===== src/rtl/dma_axi_wr_burst_master.sv =====
// dma_axi_wr_burst_master
//   Drains a write-data sync FIFO into an AXI4 write master port. One DMA
//   write command (start address + beat count) is split into INCR bursts.
//   Each burst is capped by MAX_BURST, by the remaining beats and by the next
//   4KB boundary. An AW is only issued once the whole burst sits in the FIFO
//   and fewer than MAX_OUTST bursts are still waiting for their B response.
// Ports
//   clk, rst_n            clock, asynchronous active-low reset
//   cmd_*                 command request (valid/ready, byte address, beats)
//   fifo_*                FIFO read side (valid/ready/data) and occupancy
//   m_axi_aw*/w*/b*       AXI4 write address, write data, write response
//   done_valid/done_err   completion pulse and sticky SLVERR/DECERR flag
module dma_axi_wr_burst_master #(
  parameter int DWIDTH      = 64,
  parameter int ADDR_W      = 32,
  parameter int FIFO_AWIDTH = 10,
  parameter int BEATS_W     = 16,
  parameter int MAX_BURST   = 16,
  parameter int MAX_OUTST   = 4
) (
  input  logic                  clk,
  input  logic                  rst_n,
  input  logic                  cmd_valid,
  output logic                  cmd_ready,
  input  logic [ADDR_W-1:0]     cmd_addr,
  input  logic [BEATS_W-1:0]    cmd_beats,
  input  logic                  fifo_rvalid,
  output logic                  fifo_rready,
  input  logic [DWIDTH-1:0]     fifo_rdata,
  input  logic [FIFO_AWIDTH:0]  fifo_count,
  output logic                  m_axi_awvalid,
  input  logic                  m_axi_awready,
  output logic [ADDR_W-1:0]     m_axi_awaddr,
  output logic [7:0]            m_axi_awlen,
  output logic [2:0]            m_axi_awsize,
  output logic [1:0]            m_axi_awburst,
  output logic                  m_axi_wvalid,
  input  logic                  m_axi_wready,
  output logic [DWIDTH-1:0]     m_axi_wdata,
  output logic [DWIDTH/8-1:0]   m_axi_wstrb,
  output logic                  m_axi_wlast,
  input  logic                  m_axi_bvalid,
  output logic                  m_axi_bready,
  input  logic [1:0]            m_axi_bresp,
  output logic                  done_valid,
  output logic                  done_err
);

  localparam int SZ  = $clog2(DWIDTH / 8);
  localparam int BLW = 9;                          // holds a burst length up to 256
  localparam int OW  = $clog2(MAX_OUTST + 1);
  localparam int CW  = (BEATS_W > 13) ? BEATS_W : 13;
  localparam logic [ADDR_W-1:0] ALIGN_MASK = ~ADDR_W'((1 << SZ) - 1);

  typedef enum logic [2:0] {
    S_IDLE  = 3'd0,
    S_CALC  = 3'd1,
    S_AW    = 3'd2,
    S_W     = 3'd3,
    S_DRAIN = 3'd4
  } state_e;

  state_e             state_q, state_d;
  logic [ADDR_W-1:0]  addr_q, addr_d;
  logic [BEATS_W-1:0] remaining_q, remaining_d;
  logic [BLW-1:0]     blen_q, blen_d;
  logic [BLW-1:0]     beat_q, beat_d;
  logic [OW-1:0]      outst_q, outst_d;
  logic               awvalid_q, awvalid_d;
  logic [ADDR_W-1:0]  awaddr_q, awaddr_d;
  logic [7:0]         awlen_q, awlen_d;
  logic               err_q, err_d;
  logic               done_valid_q, done_valid_d;
  logic               done_err_q, done_err_d;

  logic               accept_s, aw_hs_s, w_hs_s, b_hs_s, can_issue_s;
  logic [12:0]        addr_lo_s, bnd_s;
  logic [CW-1:0]      min1_s, min2_s;
  logic [BLW-1:0]     blen_calc_s;
  logic               bresp_unused;

  // Only bresp[1] (SLVERR/DECERR) matters; OKAY vs EXOKAY is irrelevant here.
  assign bresp_unused  = m_axi_bresp[0];

  assign m_axi_awsize  = 3'(SZ);
  assign m_axi_awburst = 2'b01;
  assign m_axi_wstrb   = {(DWIDTH/8){1'b1}};
  assign m_axi_bready  = 1'b1;
  assign m_axi_wdata   = fifo_rdata;
  assign m_axi_awvalid = awvalid_q;
  assign m_axi_awaddr  = awaddr_q;
  assign m_axi_awlen   = awlen_q;
  assign done_valid    = done_valid_q;
  assign done_err      = done_err_q;

  assign accept_s = cmd_valid && cmd_ready;
  assign aw_hs_s  = awvalid_q && m_axi_awready;
  assign w_hs_s   = m_axi_wvalid && m_axi_wready;
  assign b_hs_s   = m_axi_bvalid;

  // Burst length: min(remaining, MAX_BURST, beats left before the 4KB page ends).
  always_comb begin
    addr_lo_s   = {1'b0, addr_q[11:0]};
    bnd_s       = (13'd4096 - addr_lo_s) >> SZ;
    min1_s      = (CW'(remaining_q) < CW'(MAX_BURST)) ? CW'(remaining_q) : CW'(MAX_BURST);
    min2_s      = (min1_s < CW'(bnd_s)) ? min1_s : CW'(bnd_s);
    blen_calc_s = BLW'(min2_s);
    can_issue_s = (32'(fifo_count) >= 32'(blen_calc_s)) && (outst_q < OW'(MAX_OUTST));
  end

  // State register.
  always_ff @(posedge clk or negedge rst_n) begin
    if (!rst_n) begin
      state_q <= S_IDLE;
    end else begin
      state_q <= state_d;
    end
  end

  // Next-state logic.
  always_comb begin
    state_d = state_q;
    case (state_q)
      S_IDLE: begin
        if (accept_s && (cmd_beats != {BEATS_W{1'b0}})) state_d = S_CALC;
        else                                            state_d = S_IDLE;
      end
      S_CALC: begin
        if (can_issue_s) state_d = S_AW;
        else             state_d = S_CALC;
      end
      S_AW: begin
        if (aw_hs_s) state_d = S_W;
        else         state_d = S_AW;
      end
      S_W: begin
        if (w_hs_s && m_axi_wlast) begin
          if (remaining_q != {BEATS_W{1'b0}}) state_d = S_CALC;
          else                                state_d = S_DRAIN;
        end else begin
          state_d = S_W;
        end
      end
      S_DRAIN: begin
        if (outst_q == {OW{1'b0}}) state_d = S_IDLE;
        else                       state_d = S_DRAIN;
      end
      default: state_d = S_IDLE;
    endcase
  end

  // Output decode; the W path is a zero-latency pass-through from the FIFO.
  always_comb begin
    cmd_ready    = (state_q == S_IDLE) && rst_n;
    m_axi_wvalid = (state_q == S_W) && fifo_rvalid;
    fifo_rready  = (state_q == S_W) && m_axi_wready;
    m_axi_wlast  = (state_q == S_W) && (beat_q == (blen_q - 9'd1));
  end

  // Datapath next values: address/remaining bookkeeping, AW request, counters.
  always_comb begin
    addr_d       = addr_q;
    remaining_d  = remaining_q;
    blen_d       = blen_q;
    beat_d       = beat_q;
    awvalid_d    = awvalid_q;
    awaddr_d     = awaddr_q;
    awlen_d      = awlen_q;
    err_d        = err_q;
    done_valid_d = 1'b0;
    done_err_d   = 1'b0;

    if (accept_s) begin
      addr_d       = cmd_addr & ALIGN_MASK;
      remaining_d  = cmd_beats;
      err_d        = 1'b0;
      done_valid_d = (cmd_beats == {BEATS_W{1'b0}});
    end else if (aw_hs_s) begin
      addr_d      = addr_q + (ADDR_W'(blen_q) << SZ);
      remaining_d = remaining_q - BEATS_W'(blen_q);
    end else begin
      addr_d      = addr_q;
      remaining_d = remaining_q;
    end

    if ((state_q == S_CALC) && can_issue_s) begin
      blen_d    = blen_calc_s;
      awvalid_d = 1'b1;
      awaddr_d  = addr_q;
      awlen_d   = 8'(blen_calc_s - 9'd1);
    end else if (aw_hs_s) begin
      awvalid_d = 1'b0;
    end else begin
      awvalid_d = awvalid_q;
    end

    if (state_q == S_AW) beat_d = 9'd0;
    else if (w_hs_s)     beat_d = beat_q + 9'd1;
    else                 beat_d = beat_q;

    // Error is sticky for the whole command; a later OKAY never clears it.
    if (b_hs_s && m_axi_bresp[1]) err_d = 1'b1;
    else                          err_d = err_d;

    if ((state_q == S_DRAIN) && (outst_q == {OW{1'b0}})) begin
      done_valid_d = 1'b1;
      done_err_d   = err_q;
    end else begin
      done_err_d   = 1'b0;
    end
  end

  // Outstanding-burst counter: simultaneous AW and B cancel out.
  always_comb begin
    case ({aw_hs_s, b_hs_s})
      2'b10:   outst_d = outst_q + OW'(1);
      2'b01:   outst_d = outst_q - OW'(1);
      default: outst_d = outst_q;
    endcase
  end

  // Datapath registers.
  always_ff @(posedge clk or negedge rst_n) begin
    if (!rst_n) begin
      addr_q       <= {ADDR_W{1'b0}};
      remaining_q  <= {BEATS_W{1'b0}};
      blen_q       <= 9'd0;
      beat_q       <= 9'd0;
      outst_q      <= {OW{1'b0}};
      awvalid_q    <= 1'b0;
      awaddr_q     <= {ADDR_W{1'b0}};
      awlen_q      <= 8'd0;
      err_q        <= 1'b0;
      done_valid_q <= 1'b0;
      done_err_q   <= 1'b0;
    end else begin
      addr_q       <= addr_d;
      remaining_q  <= remaining_d;
      blen_q       <= blen_d;
      beat_q       <= beat_d;
      outst_q      <= outst_d;
      awvalid_q    <= awvalid_d;
      awaddr_q     <= awaddr_d;
      awlen_q      <= awlen_d;
      err_q        <= err_d;
      done_valid_q <= done_valid_d;
      done_err_q   <= done_err_d;
    end
  end

endmodule


===== config.mk =====
export PLATFORM = asap7
export DESIGN_NAME = dma_axi_wr_burst_master
export DESIGN_NICKNAME = d
export VERILOG_FILES = /design/src/rtl/dma_axi_wr_burst_master.sv
export SDC_FILE = /design/constraint.sdc
export NUM_CORES = 1
export LEC_CHECK = 0
export BUFFER_PORTS_ARGS = -buffer_cell BUFx4_ASAP7_75t_R
export CAP_MARGIN = 20
export CORE_MARGIN = 1
export CORE_UTILIZATION = 50
export CORNER = TC
export CTS_BUF_LIST = BUFx4_ASAP7_75t_R
export DETAILED_ROUTE_END_ITERATION = 8
export GPL_TIMING_DRIVEN = 0
export PLACE_DENSITY = 0.77
export SLEW_MARGIN = 20
export SYNTH_ARGS = -nofsm -noshare
export SYNTH_HDL_FRONTEND = slang
export SYNTH_SLANG_ARGS = --single-unit
export TNS_END_PERCENT = 1

===== constraint.sdc =====
# times in ps, capacitances in fF
create_clock -name clk -period 829 [get_ports clk]
set_clock_uncertainty 5 [all_clocks]
set_input_delay 82.9 -clock clk [delete_from_list [all_inputs] [get_ports clk]]
set_output_delay 82.9 -clock clk [all_outputs]
set_load 5 [all_outputs]

# Yosys cells after proc, flatten, opt, wreduce, memory -nomap -nowiden
# Cells that the tools add are included.
[totals]
wordCells = 77
ff_bits = 116
out_inout_bits = 125
inputBits = 132
[op_classes]
eq_ne = 7
order_cmp = 4
mux = 23
n_reduce_logical = 23
n_addsub = 8
[op_table]
columns = ["op", "count"]
rows = [
  ["$mux 32", 2],
  ["$mux 16", 3],
  ["$add 32x12->32", 1],
  ["$reduce_bool 16->1", 2],
  ["$mux 9", 3],
  ["$logic_not 16->1", 1],
  ["$lt 16x10->1", 1],
  ["$lt 16x5->1 const B", 1],
  ["$sub 16x9->16", 1],
  ["$pmux 3 s5", 1],
  ["$logic_and 1x1->1", 13],
  ["$sub 13x12->13 const A", 1],
  ["$ge 11x9->1", 1],
  ["$reduce_bool 2->1", 5],
  ["$add 9x1->9 const B", 1],
  ["$eq 9x9->1", 1],
  ["$mux 1", 9],
  ["$mux 3", 3],
  ["$sub 9x1->9 const B", 1],
  ["$sub 8x1->8 const B", 1],
  ["$eq 3x2->1 const B", 2],
  ["$logic_not 3->1", 2],
  ["$pmux 3 s2", 1],
  ["$add 3x1->3 const B", 1],
  ["other kinds (7)", 7],
]

# Depth between registers and ports, before layout
# Gate-level depths: netlist (run 1).
[depth]
ltp_word = 8
ltp_mapped = 16
depth_no_buf = 15

# Worst setup path after synthesis (run 1)
# OpenSTA, ideal clock, no wires.
[synth_path]
kind = "register to register"
start = "register blen_q[1]"
end = "register addr_q[31]"
setup_time_ps = 19.1
t_arrival_ps = 492.8
path_slack_ps = 312.1
path_buffers = 0
synth_period_minus_slack_ps = 516.9
path_stages_with_launch = 13
required_ps = 804.9
cell_sequence = "DFFASRHQNx1 INVx1 FAx1 MAJx2 MAJx2 MAJx2 OR5x1 OR4x1 OR4x1 OR2x2 OR3x1 XOR2x2 AO21x1"
[synth_between]
elab_chain_len = 3
[synth_rtl]
columns = ["element", "line", "text"]
rows = [
  ["start, declared", "66", "logic [BLW-1:0] blen_q, blen_d;"],
  ["start signal, assigned", "239", "blen_q <= blen_d;"],
  ["$add 32x12->32", "179", "addr_d = addr_q + (ADDR_W'(blen_q) << SZ);"],
  ["$mux 32", "178", "end else if (aw_hs_s) begin"],
  ["$mux 32", "173", "if (accept_s) begin"],
  ["end signal, assigned", "225", "addr_q <= {ADDR_W{1'b0}};"],
  ["end signal, assigned", "237", "addr_q <= addr_d;"],
  ["end, declared", "64", "logic [ADDR_W-1:0] addr_q, addr_d;"],
]
# No other way between the ends. The select of a mux whose other input is x is not followed.
# A chain may end at the register's enable or synchronous reset.

# Worst setup path after layout (run 1)
# Same ends and word-level chain as after synthesis.

==> results of run 1 <==
-- Yosys cell counts (all sizes together) --
master / count / area, um^2
XNOR2: 33 / 5.29
OA21: 6 / 0.612
AND3: 63 / 5.63
XOR2: 23 / 3.69
AO21: 54 / 4.72
AOI221: 1 / 0.204
TIEHI: 1 / 0.0437
NAND3: 1 / 0.160
FA: 6 / 1.22
OA22: 5 / 0.729
OA211: 46 / 5.37
NAND2: 19 / 1.66
OA221: 1 / 0.233
DFFASRHQN: 103 / 39.0
OR3: 26 / 2.29
OAI22: 2 / 0.292
TIELO: 1 / 0.0437
AO32: 2 / 0.233
BUF: 126 / 9.55
OR4: 13 / 1.33
AOI21: 35 / 4.08
OA222: 1 / 0.175
OR2: 10 / 0.875
MAJ: 7 / 0.919
OAI21: 13 / 1.52
INV: 66 / 2.89
AND5: 2 / 0.233
AND4: 11 / 1.15
AO22: 2 / 0.262
AND2: 25 / 2.19
OR5: 4 / 0.467
NOR2: 15 / 1.31
-- per-layer routing --
layer	track usage (%)	wire [um]
M7	0	0
M3	20.1	1030
M2	22.6	762
M5	4.00	140
M6	0	0
M4	4.16	259
-- metrics by stage --
step           hold WS [ps]  utilization [%]  cell area [um^2]  worst slack, ps  total power [uW]
2_1_floorplan          49.9                -               104              312               592
3_3_place_gp           51.7             64.3               124              283               674
3_5_place_dp           52.3             64.3               124              283               678
4_1_cts                19.7             65.1               125              274               751
5_1_grt                3.83             65.6               126              263               776
6_report               7.43             65.6               126              272               751
-- worst max path at each step --
stage / cells after the start / slack [ps] / from / end
after floorplan: 12 / 312 / blen_q[1]$_DFFE_PN0P_ / addr_q[31]$_DFFE_PN0P_
after global placement: 12 / 283 / blen_q[1]$_DFFE_PN0P_ / addr_q[31]$_DFFE_PN0P_
after detailed placement: 12 / 283 / blen_q[1]$_DFFE_PN0P_ / addr_q[31]$_DFFE_PN0P_
after CTS: 12 / 274 / blen_q[1]$_DFFE_PN0P_ / addr_q[31]$_DFFE_PN0P_
after global routing: 12 / 263 / blen_q[1]$_DFFE_PN0P_ / addr_q[31]$_DFFE_PN0P_
final: 12 / 272 / blen_q[1]$_DFFE_PN0P_ / addr_q[31]$_DFFE_PN0P_
-- kinds of logic after synthesis --
kind of cell | count (synthesis)
AOI/OAI and AO/OA | 168
adders and majority gates | 13
xor gates and xnor gates | 56
buffers and inverters | 192
DFF | 103
and+or+nand+nor | 189
other | 2
-- registers in the layout, summed over array words and instances, names as in the netlist, 3 cells and up --
signal and flops:
beat_q 9, outst_q 3, m_axi_awlen 5, remaining_q 16, m_axi_awaddr 29, state_q 3, addr_q 29, blen_q 5
-- final cells by class --
cell class	count	area (um^2)	area share, %
tie	120	5.25	4.16
clock inverter	7	0.598	0.473
multi-input combinational	426	46.8	37.1
buffer	126	9.55	7.56
inverter	66	2.89	2.29
tap	102	2.97	2.36
sequential	103	39.0	30.9
timing repair buffer	172	18.2	14.4
clock buffer	9	0.919	0.727
-- power groups by stage --
| stage | Sequential [uW] | Clock [uW] | Combinational (uW) |
|---|---|---|---|
| CTS | 284 | 76.7 | 390 |
| global route | 288 | 80.8 | 407 |
| detailed placement | 289 | 0 | 389 |
| floorplan | 279 | 0 | 313 |
| finish | 284 | 75.9 | 391 |
| global placement | 288 | 0 | 385 |
-- worst reg2reg max path, stage delays in order (launching register included) --
cell,delay (ps)
DFFASRHQNx1,86
INVx1,40
FAx1,37
MAJx2,37
MAJx2,31
MAJx2,33
OR5x1,58
OR4x1,51
OR4x1,46
OR2x2,31
OR3x1,33
XOR2x2,34
AO21x1,18
-- cell usage in the layout, fill, tap and decap left out, types with 4 or more instances in the layout --
cell type    Yosys  layout
OA21x2           6       6
BUFx6f           4       4
BUFx2          117     117
AND2x2          25      25
OAI21x1         13      13
NAND2x1         19      19
OR2x2           10      10
INVx1           66      66
BUFx4            0     179
DFFASRHQNx1    103     103
OR5x1            4       4
AOI21x1         35      35
NOR2x1          15      15
OA211x2         46      46
OA22x2           5       5
AND4x1           9       9
TIELOx1          1       5
OR3x1           25      25
TIEHIx1          1     115
FAx1             6       6
BUFx3            5       5
AND3x1          62      62
XNOR2x2         33      33
OR4x1           13      13
MAJx2            7       7
XOR2x2          23      23
AO21x1          54      54
==> results_dict.tcl, run 1 <==
set metrics [dict create \
    vias_per_cell 6.71 \
    route.detailed.drc 0 \
    routed_wl_um 2200 \
    grt_pass1_vias 7088 \
    cts_buffer_depth 2 \
    power_density_nw_per_um2 5950 \
    die_x_um 16.0 \
    cts_tree "done" \
    clk_pin_slew_worst_paths_ps 34 \
    cts.sinks 103 \
    syn_area_um2 98.4 \
    stdcell_count 1131 \
    initial_utilization_pct 51.1 \
    yosysUniqueCellTypes 37 \
    crit_path_frequent_cell "MAJx2" \
    rsz0062_at_grt "no" \
    crit_buf_inv 1 \
    fin_crit_sh_pct 67.2 \
    routed-via-count 7589 \
    firstDrtPassIters 4 \
    layout.nets 1162 \
    clock_power_share_pct 10.1 \
    arrival_ps 604 \
    hp-class "input pin to async pin" \
    worst_setup_path_start_kind "flop" \
    synth-seq-area-share_pct 39.7 \
    switchingPower_uw 300 \
    path_delay_family "simple AND/OR/NAND/NOR gates" \
    synth-xor-area-share_pct 9.13 \
    io_pins 257 \
    syn_area_per_cell_um2 0.136 \
    hold_buffers 0 \
    max-cap-violations 0 \
    critPathMaxStageDelay_ps 86 \
    cellLeakagePower_uw 0.109 \
    path_class "flop to flop" \
    synth_comb_area_leader "compound AO/OA/AOI/OAI gates" \
    finalSetupViolations 0 \
    p_sw_share_pct 39.9 \
    io_buffers 170 \
    slew_headroom_pct 80.2 \
    cts-root-buf "BUFx4" \
    cts_post_setup_buffers_inserted 0 \
    dieArea_um2 257 \
    crit_path_top_delay_cell "DFFASRHQNx1" \
    critPathMaxFanout 5 \
    die_h_um 16.0 \
    cts_buffers 9 \
    path_cells "INVx1 -> FAx1 -> MAJx2 -> MAJx2 -> MAJx2 -> OR5x1 -> OR4x1 -> OR4x1 -> OR2x2 -> OR3x1 -> XOR2x2 -> AO21x1" \
    rrSetupSlack_ps 272 \
    cts-resized-gates 0 \
    clk_latency_ps 70 \
    rows 51 \
    grt_pass1_wl_um 3440 \
    rr_worst_depth 12 \
    reg2reg_from "blen_q[1]$_DFFE_PN0P_" \
    globalRouteOverflowTotal 0 \
    final.setup.tns_ps 0 \
    grt_start_max_net_pins 105 \
    ant_nets 0 \
    slew_violations 0 \
    worst_slew_pin_slew_ps 63.4 \
    gp_congestion 0.571 \
    synth_compound_gate_area_share_pct 18.7 \
    synth-simple-area-share_pct 17.6 \
    cts_max_level 3 \
    status "finished, final reports clean" \
    place_inst 1113 \
    crit_required_ps 876 \
    critPathCaptureType "flop" \
    drive_above_1_share_pct 46.2 \
    vdd_drop_max_mv 1.82 \
    track_usage_pct 10.3 \
    dp_hpwl_um 1770 \
    antenna_cells 0 \
    drt-initial-drc-count 149 \
    synth_warnings 1 \
    avgRoutedWirePerCell_um 1.94 \
    reg2reg_to "addr_q[31]$_DFFE_PN0P_" \
    coreArea_um2 193 \
    fmax_ghz 1.80 \
    period_needed_ps 557 \
    seqPwrFrac_pct 37.8 \
    synth-seq-cells 103 \
    p_int_uw 451 \
    area_growth_pct 28.3 \
    synth_fa_ha_area_share_pct 2.18 \
    comb_power_share_pct 52.1 \
    fill_cells 1113 \
    synthCells 723 \
    hold_violations 0 \
]
No activity file was read; power rests on OpenSTA's default activity.
==> run 2: changes to the inputs <==
--- a/config.mk
+++ b/config.mk
@@ -8,12 +8,12 @@
 export BUFFER_PORTS_ARGS = -buffer_cell BUFx4_ASAP7_75t_R
 export CAP_MARGIN = 20
 export CORE_MARGIN = 1
-export CORE_UTILIZATION = 50
+export CORE_UTILIZATION = 48
 export CORNER = TC
 export CTS_BUF_LIST = BUFx4_ASAP7_75t_R
 export DETAILED_ROUTE_END_ITERATION = 8
 export GPL_TIMING_DRIVEN = 0
-export PLACE_DENSITY = 0.77
+export PLACE_DENSITY = 0.78
 export SLEW_MARGIN = 20
 export SYNTH_ARGS = -nofsm -noshare
 export SYNTH_HDL_FRONTEND = slang
==> constraint.sdc (replaced) <==
# times in ps, capacitances in fF
create_clock -name clk -period 460 [get_ports clk]
set_clock_uncertainty 5 [all_clocks]
set_input_delay 46 -clock clk [delete_from_list [all_inputs] [get_ports clk]]
set_output_delay 46 -clock clk [all_outputs]
set_load 5 [all_outputs]
==> results_dict.tcl, run 2 (synthesized netlist as in run 1, its figures left out) <==
set metrics [dict create \
    die_x_um 16.3 \
    grt_pass1_vias 7237 \
    grt_pass1_wl_um 3470 \
    place_inst 1115 \
    worst_setup_path_start_kind "flop" \
    crit_path_start "addr_q[4]$_DFFE_PN0P_" \
    max-cap-violations 0 \
    fin_crit_sh_pct 107 \
    clk_latency_ps 68 \
    avgRoutedWirePerCell_um 1.90 \
    hold_depth 3 \
    gp_congestion 0.574 \
    rrSetupSlack_ps -34 \
    hp-class "input pin to flop" \
    period_needed_ps 494 \
    drt-initial-drc-count 187 \
    cts_max_level 3 \
    clk_pin_slew_worst_paths_ps 30 \
    reg2reg_from "addr_q[4]$_DFFE_PN0P_" \
    worst_slew_pin_slew_ps 81.0 \
    switchingPower_uw 551 \
    stdcell_count 1192 \
    placed_area_um2 124 \
    antenna_cells 0 \
    seq_area_um2 39.0 \
    path_class "flop to flop" \
    vdd_drop_max_mv 3.25 \
    p_sw_share_pct 38.7 \
    arrival_ps 539 \
    worstHoldEndpoint "addr_q[28]$_DFFE_PN0P_" \
    drive_above_1_share_pct 49.7 \
    ant_nets 0 \
    final_common_cell "BUFx4" \
    critPathCaptureType "flop" \
    die_h_um 16.3 \
    violations "setup timing" \
    track_usage_pct 10.1 \
    hold_start "cmd_addr[28]" \
    cts_tree "done" \
    critPathMaxFanout 10 \
    area_growth_pct 34.5 \
    routed_wl_um 2260 \
    initial_utilization_pct 49.2 \
    dp_hpwl_um 1740 \
    setup_ws_ps -34.2 \
    cts_buffer_depth 2 \
    final_cell_mix "BUFx4, BUFx2, TIEHIx1" \
    finalSetupViolations 48 \
    io_buffers 170 \
    fin_area_um2 132 \
    grt_start_max_net_pins 105 \
    cts-root-buf "BUFx4" \
    rsz0062_at_grt "yes" \
    io_pins 257 \
    crit_required_ps 505 \
    seqPwrFrac_pct 35.6 \
    fill_cells 1074 \
    routed-via-count 7887 \
    route.detailed.drc 0 \
    slew_headroom_pct 74.7 \
    comb_power_share_pct 55.1 \
    vias_per_cell 6.62 \
    cts.sinks 103 \
    slew_violations 0 \
    rr_worst_depth 13 \
    dieArea_um2 266 \
    post-place-ws_ps -72.2 \
    layout.nets 1221 \
    rows 52 \
    coreArea_um2 200 \
    fmax_ghz 2.02 \
    cellLeakagePower_uw 0.118 \
    multiInputGateArea_um2 47.4 \
    hold_violations 0 \
    globalRouteOverflowTotal 0 \
    cts_buffers 9 \
    clock_power_share_pct 9.3 \
    firstDrtPassIters 4 \
    p_int_uw 870 \
    power_density_nw_per_um2 10700 \
    status "finished with violations" \
    reg2reg_to "m_axi_awaddr[23]$_DFFE_PN0P_" \
]
run 2: critical path, cell delays in order (launching register included):
cell         delay, ps
DFFASRHQNx1         66
BUFx3               26
AND2x2              22
XNOR2x2             41
AND3x4              32
OR4x1               43
AO21x2              31
OA22x2              32
OA211x2             39
OR3x2               43
BUFx6f              24
BUFx12f             19
OA211x2             34
AOI21x1             14
run 2: final cells by class:
| cell class | count | area share [%] |
|---|---|---|
| tie cells | 120 | 3.96 |
| flip-flops and latches | 103 | 29.5 |
| repair buffers | 231 | 17.7 |
| well taps | 104 | 2.29 |
| clock buffers | 11 | 0.848 |
| multi-input cells | 426 | 35.8 |
| clock inverters | 5 | 0.242 |
| plain buffers | 126 | 7.48 |
| inverters | 66 | 2.20 |
run 2: worst max-delay path by stage:
stage	endpoint	slack, ps	cells past startpoint
after CTS	m_axi_awaddr[23]$_DFFE_PN0P_	-35	13
after detailed placement	m_axi_awaddr[23]$_DFFE_PN0P_	-72	13
final	m_axi_awaddr[23]$_DFFE_PN0P_	-34	13
after floorplan	addr_q[31]$_DFFE_PN0P_	-39	12
after global routing	addr_q[31]$_DFFE_PN0P_	-44	13
after global placement	m_axi_awaddr[24]$_DFFE_PN0P_	-70	13
run 2: per-stage QoR:
stage / hold WS, ps / power, uW / util, % / TNS, ps
floorplan: 19.8 / 1070 / - / -1226
global placement: 51.7 / 1210 / 62.0 / -2502
detailed placement: 52.8 / 1220 / 62.0 / -2613
CTS: 0.527 / 1390 / 64.9 / -1331
global route: 2.42 / 1470 / 66.1 / -1770
finish: 7.30 / 1420 / 66.1 / -1284
run 2: power groups by stage:
| stage | logic, uW | clock network, uW | registers [uW] |
|---|---|---|---|
| after CTS | 751 | 133 | 505 |
| final | 784 | 132 | 505 |
| after global placement | 695 | 0 | 519 |
| after floorplan | 565 | 0 | 503 |
| after detailed placement | 701 | 0 | 520 |
| after global routing | 815 | 140 | 513 |
run 2: what timing repair did:
action                     4_1_cts  5_1_grt
setup buffers                   28       11
resized for setup               12        6
hold buffers                    16        4
pin swaps                       19       17
setup endpoints to repair       51       50
hold endpoints to repair        16       20
run 2: metal layers:
layer | part of all wire (%) | global-route usage (%) | up-vias | wire, um
M6 | 0 | 0 | 0 | 0
M4 | 13 | 3.72 | 168 | 293
M7 | 0 | 0 | - | 0
M1 | - | - | 2963 | -
M3 | 46 | 19.1 | 604 | 1040
M2 | 34 | 22.7 | 4150 | 767
M5 | 7.2 | 4.52 | 2 | 162
